[src/rtl/arbitro_roteamento_if.sv]
// Requester/sink bundle for the roteamento 4:1 arbiter: request and data lines in,
// grant, select and the routed word with its valid/ready handshake out.
interface arbitro_roteamento_if #(
   parameter int unsigned N_BITS = 4
);
   logic [3:0]        req;
   logic [N_BITS-1:0] A;
   logic [N_BITS-1:0] B;
   logic [N_BITS-1:0] C;
   logic [N_BITS-1:0] D;
   logic              ready;
   logic [3:0]        gnt;
   logic [1:0]        SEL;
   logic              valid;
   logic [N_BITS-1:0] Saida;

   modport master (
      output req, A, B, C, D, ready,
      input  gnt, SEL, valid, Saida
   );

   modport slave (
      input  req, A, B, C, D, ready,
      output gnt, SEL, valid, Saida
   );
endinterface

[src/rtl/arbitro_roteamento.sv]
// Round-robin arbiter and 4:1 router with bounded grants and an IDLE gap after every grant.
// Macro ARB_BURST_LIMIT_EN enables the MAX_BURST per-grant beat limit; undefined, grants end only on withdrawal.
module arbitro_roteamento #(
   parameter int unsigned N_BITS    = 4,
   parameter int unsigned MAX_BURST = 4
) (
   input  logic                 clock,
   input  logic                 reset,
   arbitro_roteamento_if.slave  bus
);

   if (MAX_BURST < 1 || MAX_BURST > 15) begin : g_burst_range
      $error("MAX_BURST must be within 1..15");
   end

   typedef enum logic {
      IDLE  = 1'b0,
      GRANT = 1'b1
   } state_t;

   state_t      state_q;
   logic [1:0]  sel_q;
   logic [1:0]  last_q;
   logic [3:0]  gnt_q;

   logic [1:0]  win_d;
   logic        win_found_d;
   logic [1:0]  cand;
   logic        req_sel;
   logic        valid;
   logic [N_BITS-1:0] saida_d;

`ifdef ARB_BURST_LIMIT_EN
   localparam logic [3:0] LastBeat = 4'(MAX_BURST - 1);
   logic [3:0]  cnt_q;
   logic        xfer;
`endif

   // Scan starts one past the previous grantee; k = 4 wraps back onto last_q itself.
   always_comb begin : rr_scan
      win_d       = '0;
      win_found_d = 1'b0;
      cand        = '0;
      for (int unsigned k = 1; k <= 4; k++) begin
         cand = last_q + 2'(k);
         if (!win_found_d && bus.req[cand]) begin
            win_d       = cand;
            win_found_d = 1'b1;
         end
      end
   end

   assign req_sel = bus.req[sel_q];
   assign valid   = (state_q == GRANT) && req_sel;

`ifdef ARB_BURST_LIMIT_EN
   assign xfer = valid && bus.ready;
`endif

   always_comb begin : data_mux
      saida_d = '0;
      case (sel_q)
         2'd0:    saida_d = bus.A;
         2'd1:    saida_d = bus.B;
         2'd2:    saida_d = bus.C;
         default: saida_d = bus.D;
      endcase
   end

   always_ff @(posedge clock) begin : fsm
      if (reset) begin
         state_q <= IDLE;
         gnt_q   <= '0;
         sel_q   <= '0;
         last_q  <= '1;
`ifdef ARB_BURST_LIMIT_EN
         cnt_q   <= '0;
`endif
      end else begin
         case (state_q)
            IDLE: begin
               if (win_found_d) begin
                  state_q <= GRANT;
                  sel_q   <= win_d;
                  gnt_q   <= 4'b0001 << win_d;
`ifdef ARB_BURST_LIMIT_EN
                  cnt_q   <= '0;
`endif
               end
            end
            GRANT: begin
               if (!req_sel) begin
                  state_q <= IDLE;
                  gnt_q   <= '0;
                  last_q  <= sel_q;
`ifdef ARB_BURST_LIMIT_EN
                  cnt_q   <= '0;
               end else if (xfer) begin
                  if (cnt_q == LastBeat) begin
                     state_q <= IDLE;
                     gnt_q   <= '0;
                     last_q  <= sel_q;
                     cnt_q   <= '0;
                  end else begin
                     cnt_q   <= cnt_q + 4'd1;
                  end
`endif
               end
            end
            default: begin
               state_q <= IDLE;
               gnt_q   <= '0;
            end
         endcase
      end
   end

   assign bus.gnt   = gnt_q;
   assign bus.SEL   = sel_q;
   assign bus.valid = valid;
   assign bus.Saida = saida_d;

endmodule

[src/flat_wrapper.sv]
// flat-port wrapper written by rule: the top's interface ports become plain ports
module arbitro_roteamento_flat 
#(
   parameter int unsigned N_BITS    = 4,
   parameter int unsigned MAX_BURST = 4
)
  (clock, reset, bus_req, bus_A, bus_B, bus_C, bus_D, bus_ready, bus_gnt, bus_SEL, bus_valid, bus_Saida);
  arbitro_roteamento_if #(.N_BITS(N_BITS)) bus_i ();
  input  logic clock;
  input  logic reset;
  input wire logic [$bits(bus_i.req)-1:0] bus_req;
  input wire logic [$bits(bus_i.A)-1:0] bus_A;
  input wire logic [$bits(bus_i.B)-1:0] bus_B;
  input wire logic [$bits(bus_i.C)-1:0] bus_C;
  input wire logic [$bits(bus_i.D)-1:0] bus_D;
  input wire logic [$bits(bus_i.ready)-1:0] bus_ready;
  output wire logic [$bits(bus_i.gnt)-1:0] bus_gnt;
  output wire logic [$bits(bus_i.SEL)-1:0] bus_SEL;
  output wire logic [$bits(bus_i.valid)-1:0] bus_valid;
  output wire logic [$bits(bus_i.Saida)-1:0] bus_Saida;
  assign bus_i.req = bus_req;
  assign bus_i.A = bus_A;
  assign bus_i.B = bus_B;
  assign bus_i.C = bus_C;
  assign bus_i.D = bus_D;
  assign bus_i.ready = bus_ready;
  assign bus_gnt = bus_i.gnt;
  assign bus_SEL = bus_i.SEL;
  assign bus_valid = bus_i.valid;
  assign bus_Saida = bus_i.Saida;
  arbitro_roteamento #(.N_BITS(N_BITS), .MAX_BURST(MAX_BURST)) u_core (.clock(clock), .reset(reset), .bus(bus_i));
endmodule
[config.mk]
export PLATFORM = ihp-sg13g2
export DESIGN_NAME = arbitro_roteamento_flat
export DESIGN_NICKNAME = d
export VERILOG_FILES = /design/src/rtl/arbitro_roteamento_if.sv /design/src/rtl/arbitro_roteamento.sv /design/src/flat_wrapper.sv
export SDC_FILE = /design/constraint.sdc
export NUM_CORES = 1
export LEC_CHECK = 0
export BUFFER_PORTS_ARGS = -buffer_cell sg13g2_buf_4
export CAP_MARGIN = 10
export CORE_MARGIN = 24
export CORE_UTILIZATION = 30
export DETAILED_ROUTE_END_ITERATION = 8
export PLACE_DENSITY_LB_ADDON = 0.15
export SETUP_SLACK_MARGIN = 0.1
export SLEW_MARGIN = 20
export SYNTH_ARGS = -nofsm -noshare
export SYNTH_HDL_FRONTEND = slang
export SYNTH_SLANG_ARGS = --single-unit
[constraint.sdc]
create_clock -name clock -period 2.9 [get_ports clock]
set_input_delay 0.435 -clock clock [delete_from_list [all_inputs] [get_ports clock]]
set_output_delay 0.435 -clock clock [all_outputs]
set_load 0.01 [all_outputs]
==> metrics, run 1 <==
Hold Startpoint u_core.bus.gnt[1]; Core Rows 16; Psw about 0.000073 W; placed insts ~110; synthesized area per cell ~18 µm²; total power roughly 0.00033 W; WL per Instance 26.3 µm; Synth area leader dfrbpq_1; register share of total power 0.574; Comb pwr share 0.275; cell leakage power between 100 and 150 nW; Final Max Tran Viols 0; cts bufs inserted 3; main area contributors after synthesis dfrbpq_1 36%, mux4_1 16%, o21ai_1 4.5%; All-Layer GR Usage 0.0337; # clock sinks 9; CTS Buffer Depth 2; Max Clock Freq 699 MHz; Metal2 wire length 1.83 mm; Setup WS post-layout 1470 ps; share of post-route cells with drive strength above 1 0.333; H-tree Lvls 1; post-synthesis compound-gate area fraction 0.166; Net Sw Frac 0.220; PD cells 194 nW/µm²; initial antenna violation count 0; Min Clock Period, post-route about 1400 ps; clk_skew approximately 1.3 ps; post-route DRC violation count 0; setup TNS 0 ps; via count just under 600; Clock Latency Late Sink approximately 160 ps; CP endpoint kind output port; grt total ovfl 0; WP data required roughly 2500 ps; max-fanout violation count 0; xor/xnor share of the synthesized area 0; area share of the largest cell type after synthesis 0.364; IR drop worst, VDD around 1.4 mV; startpoint types register; Yosys cell types 26; Die Wd roughly 110 µm; Reg2Reg Depth 4; Final setup viols 0; Routed Metal3 length ~1.1 mm; Die H roughly 110 µm; Syn Inst Count 68; Post-Layout Cell Count 111; CTS tree built; CP arrival 1000 ps; final hold slack 301 ps; Antenna Cells 0; Simple-Gate Fraction of Synth Area 0.211; CTS Hold Bufs 0; Pint around 0.00026 W; Worst-Margin Slew 280 ps; post-CTS setup buffers 0; Hold Path Class register to register; commonest register cell after synthesis dfrbpq_1; part of the Yosys area used for sequential elements 0.364; Cell Area, Synth between 1000 and 1500 µm²; Top Metal Used Metal4; DR vias/cell 5.27; remaining antenna violation count 0; outcome finished, final reports clean; post-synthesis mux area share 0.172; commonest non-fill, non-tap cell in the layout buf_4; Max FO, Critical Path 7; R2R setup slack 1830 ps; largest net degree at the start of global routing 9; Buffers on Ports 32; Metal4 WL post-DR around 17 µm; Routed WL 2.92 mm; number of global-route vias before repair ~650; clock group share of total power 0.151; first-pass GRT wire length between 4 and 5 mm; CP startpoint u_core.bus.SEL[0]; pre-CTS setup slack 1570 ps; Final nets around 140; clock transition at the registers of the reported paths 60 ps; Critical Path Sink bus_Saida[0]; YS warnings 1; TAP cells 0; initial DRC count 30; main combinational cell family by area after synthesis simple AND/OR/NAND/NOR gates; Slew HR 0.888; I/O pins 34; class of the most critical setup path register to output port; RSZ-0062 raised after global routing no; Area growth syn-to-layout 40.9%; Root Buffer buf_2; most frequent cells in the layout 32 x buf_4, 9 x dfrbpq_1, 9 x tiehi; die area approximately 12000 µm²; Initial Util 0.316; Synth Register Bits 9; core area between 3000 and 4000 µm²; worst r2r src u_core.bus.SEL[0]; Post-DP HPWL 2.46 mm; post-cts sizing count 0; Reg-to-Reg End u_core.bus.gnt[3]; Max Cap Viol 0; drt pass-1 iters 4; Hold Fails Final Rpt 0; final period utilization 0.494; Placer Congestion 0.479
worst min-delay path by stage:
stage,endpoint,cells past startpoint
after CTS,u_core.bus.gnt[1],2
after detailed placement,u_core.bus.gnt[1],2
after global routing,u_core.bus.gnt[0],2
after floorplan,u_core.bus.gnt[0],2
final,u_core.bus.gnt[1],2
after global placement,u_core.bus.gnt[1],2
power by group through the flow:
stage / clock network, W / logic (W) / registers [W]
finish: 0.0000500 / 0.0000912 / 0.000190
global route: 0.0000586 / 0.0000994 / 0.000191
CTS: 0.0000541 / 0.0000928 / 0.000190
detailed placement: 0 / 0.0000924 / 0.000193
global placement: 0 / 0.0000920 / 0.000193
floorplan: 0 / 0.0000555 / 0.000189
worst max-delay path, cell delays in order, from the launching register on:
cell      delay (ps)
dfrbpq_1         290
buf_1            200
mux4_1           260
buf_4             90
cell usage after synthesis, types with 2 or more instances:
library cell	n
dfrbpq_1	9
nor2_1	6
o21ai_1	6
a21oi_1	5
mux4_1	5
a21o_1	4
inv_1	4
and3_1	3
nor3_1	3
a22oi_1	2
and2_1	2
buf_4	2
nand3_1	2
nor2b_1	2
nor4_1	2
registers in the layout, indices dropped and copies added (netlist names):
name            cells
u_core.bus.gnt      4
u_core.bus.SEL      2
u_core.last_q       2
u_core.state_q      1
per-stage QoR:
step	utilization	area [µm²]
floorplan	-	1270
global placement	0.437	1670
detailed placement	0.437	1670
CTS	0.445	1710
global route	0.445	1710
finish	0.445	1710
routing by layer:
layer	global-route usage	vias up
Metal1	-	342
Metal2	0.0936	241
Metal3	0.0472	2
Metal4	0	0
Metal5	0	-
cells by family after synthesis:
kind of cell | count (synthesis)
AO/OA/AOI/OAI | 19
buffers and inverters | 7
flip-flops | 9
multiplexers | 6
other | 1
AND/OR/NAND/NOR | 26
cell type report:
class / count / area, µm²
clock buffer: 3 / 27.2
clock inverter: 1 / 5.44
fill: 243 / 2130
inverter: 4 / 21.8
multi-input combinational: 51 / 666
sequential: 9 / 441
tie: 9 / 65.3
timing repair buffer: 34 / 479
Power figures use the tool's default switching activity.
==> run 2: changes to the inputs <==
==> constraint.sdc (replaced) <==
create_clock -name clock -period 1.1 [get_ports clock]
set_input_delay 0.165 -clock clock [delete_from_list [all_inputs] [get_ports clock]]
set_output_delay 0.165 -clock clock [all_outputs]
set_load 0.01 [all_outputs]
==> run 2 against run 1 <==
  * Sequential power rose to 2.6 times the previous value
  * Critical path depth unchanged
  * Final area up 4.7%
  * Clock skew up 8.3 ps
  * Via count up 5.0%
  * Critical endpoint is now bus_Saida[2]
  * Largest power group unchanged
==> metrics, run 2 (synthesis gave the netlist of run 1 again) <==
Max Clock Freq 1060 MHz; placed insts 111 (+3.7%); Max FO, Critical Path 5 (-2); initial antenna violation count 0 (unchanged); Initial Util 0.316 (unchanged); WL per Instance 25.7 µm (-2.3%); largest net degree at the start of global routing 9 (unchanged); CP arrival 780 ps (-220 ps); Hold Fails Final Rpt 0 (unchanged); max FFs per register 4 (unchanged); setup TNS 0 ps (unchanged); worst r2r src u_core.last_q[1]; cell leakage power 141 nW (-1.3%); CP endpoint kind output port; startpoint types register; cts bufs inserted 3 (unchanged); worst hold path endpoint u_core.bus.SEL[1]; DR vias/cell 5.34 (+1.3%); remaining antenna violation count 0 (unchanged); total power 0.000901 W (+170%); Die Wd 112 µm (unchanged); Area growth syn-to-layout 47.5%; R2R setup slack 170 ps (-1660 ps); final hold slack 157 ps (-144 ps); core area 3830 µm² (unchanged); PD cells 505 nW/µm² (+160%); Post-DP HPWL 2.49 mm (+0.92%); Post-Layout Cell Count 115 (+3.6%); post-route DRC violation count 0 (unchanged); first-pass GRT wire length 4.53 mm (+2.3%); TAP cells 0 (unchanged); All-Layer GR Usage 0.0344 (+0.000665); number of global-route vias before repair 661 (+1.5%); Hold Path Class input pin to register; share of post-route cells with drive strength above 1 0.391 (+0.0580); grt total ovfl 0 (unchanged); class of the most critical setup path register to output port; die area 12400 µm² (unchanged); Clock Latency Late Sink 160 ps (about the same); multi-input logic area 677 µm² (+1.6%); max-fanout violation count 0 (unchanged); Routed WL 2.96 mm (+1.2%); Placer Congestion 0.479 (about the same); initial DRC count 46 (+53%); Antenna Cells 0 (unchanged); worst hold path depth 2 (unchanged); Metal4 WL post-DR 7 µm (-59%); Die H 112 µm (unchanged); CTS Buffer Depth 2 (unchanged); outcome finished, final reports clean; CTS tree built; Hold Startpoint reset; Slew HR 0.899 (+0.0104); Reg2Reg Depth 5 (+1); Routed Metal3 length 1.12 mm (+4.4%); Buffers on Ports 32 (unchanged); # clock sinks 9 (unchanged); Metal2 wire length 1.83 mm (-0.11%); Final setup viols 0 (unchanged); Core Rows 16 (unchanged); clock transition at the registers of the reported paths 50 ps (about the same); Final Max Tran Viols 0 (unchanged); RSZ-0062 raised after global routing no; CTS Hold Bufs 0 (unchanged); via count 614 (+5.0%); WP data required 940 ps (-1530 ps); Min Clock Period, post-route approximately 950 ps; clk_skew 9.61 ps (+8.32 ps); Max Cap Viol 0 (unchanged); Reg-to-Reg End u_core.bus.gnt[3]; Root Buffer buf_2; IR drop worst, VDD 2.16 mV (+53%); Worst-Margin Slew 253 ps (-26.2 ps); commonest non-fill, non-tap cell in the layout buf_4; FF+latch area 446 µm² (+1.2%); drt pass-1 iters 4 (unchanged); final period utilization 0.860; I/O pins 34 (unchanged); Final nets 139 (+3.0%); most frequent cells in the layout 32 x buf_4, 9 x tiehi, 6 x nor2_1, 6 x o21ai_1, 6 x dfrbpq_1; H-tree Lvls 1 (unchanged); fillcell total 238 (-2.1%)
run 2: cell count changes in the layout (fill, tap and decap cells not counted):
cell,delta
and3_2,+1
buf_8,+2
buf_1,+1
dfrbpq_2,+3
nor4_2,+1
and3_1,-1
dfrbpq_1,-3
buf_2,+1
nor4_1,-1
run 2: per-layer routing:
metal   share of wire  global-route usage
Metal2           0.62              0.0932
Metal3           0.38              0.0498
Metal4         0.0024                   0
Metal5              0                   0
run 2: layout make-up:
cell class / count / area share
Tie cell: 9 / 0.0366
Clock inverter: 1 / 0.00305
Multi-Input combinational cell: 51 / 0.379
Clock buffer: 3 / 0.0152
Timing Repair Buffer: 38 / 0.304
Inverter: 4 / 0.0122
Sequential cell: 9 / 0.250
run 2: repair_timing:
action                     CTS  global route
gates resized for setup      6             5
setup buffers                0             0
pin swaps                    0             2
setup endpoints to repair    6             6
run 2: power by group:
part / total [W] / switching [W] / internal, W
clock network: 0.000133 / 0.0000759 / 0.0000571
logic: 0.000274 / 0.000104 / 0.000170
registers: 0.000494 / 0.0000193 / 0.000475
run 2: through the flow:
| stage | area, µm² | utilization | worst slack (ps) |
|---|---|---|---|
| global placement | 1700 | 0.445 | 124 |
| global route | 1790 | 0.466 | 100 |
| CTS | 1770 | 0.462 | 93.3 |
| detailed placement | 1700 | 0.445 | 116 |
| floorplan | 1270 | - | 101 |
| finish | 1790 | 0.466 | 154 |
run 2: worst max-delay path by stage:
| stage | slack (ps) | from | cells after the start | end |
|---|---|---|---|---|
| 2_1_floorplan | 100 | u_core.bus.SEL[0] | 5 | u_core.bus.gnt[2] |
| 3_3_place_gp | 120 | u_core.last_q[1] | 5 | u_core.bus.gnt[3] |
| 3_5_place_dp | 120 | u_core.last_q[1] | 5 | u_core.bus.gnt[3] |
| 4_1_cts | 90 | u_core.bus.SEL[0] | 3 | bus_Saida[0] |
| 5_1_grt | 100 | u_core.last_q[1] | 5 | u_core.bus.gnt[3] |
| 6_report | 150 | u_core.bus.SEL[1] | 3 | bus_Saida[2] |
run 2: critical path, cell delays in order, from the launching register on:
cell and delay [ps]:
dfrbpq_2 230, buf_8 100, mux4_1 220, buf_4 80
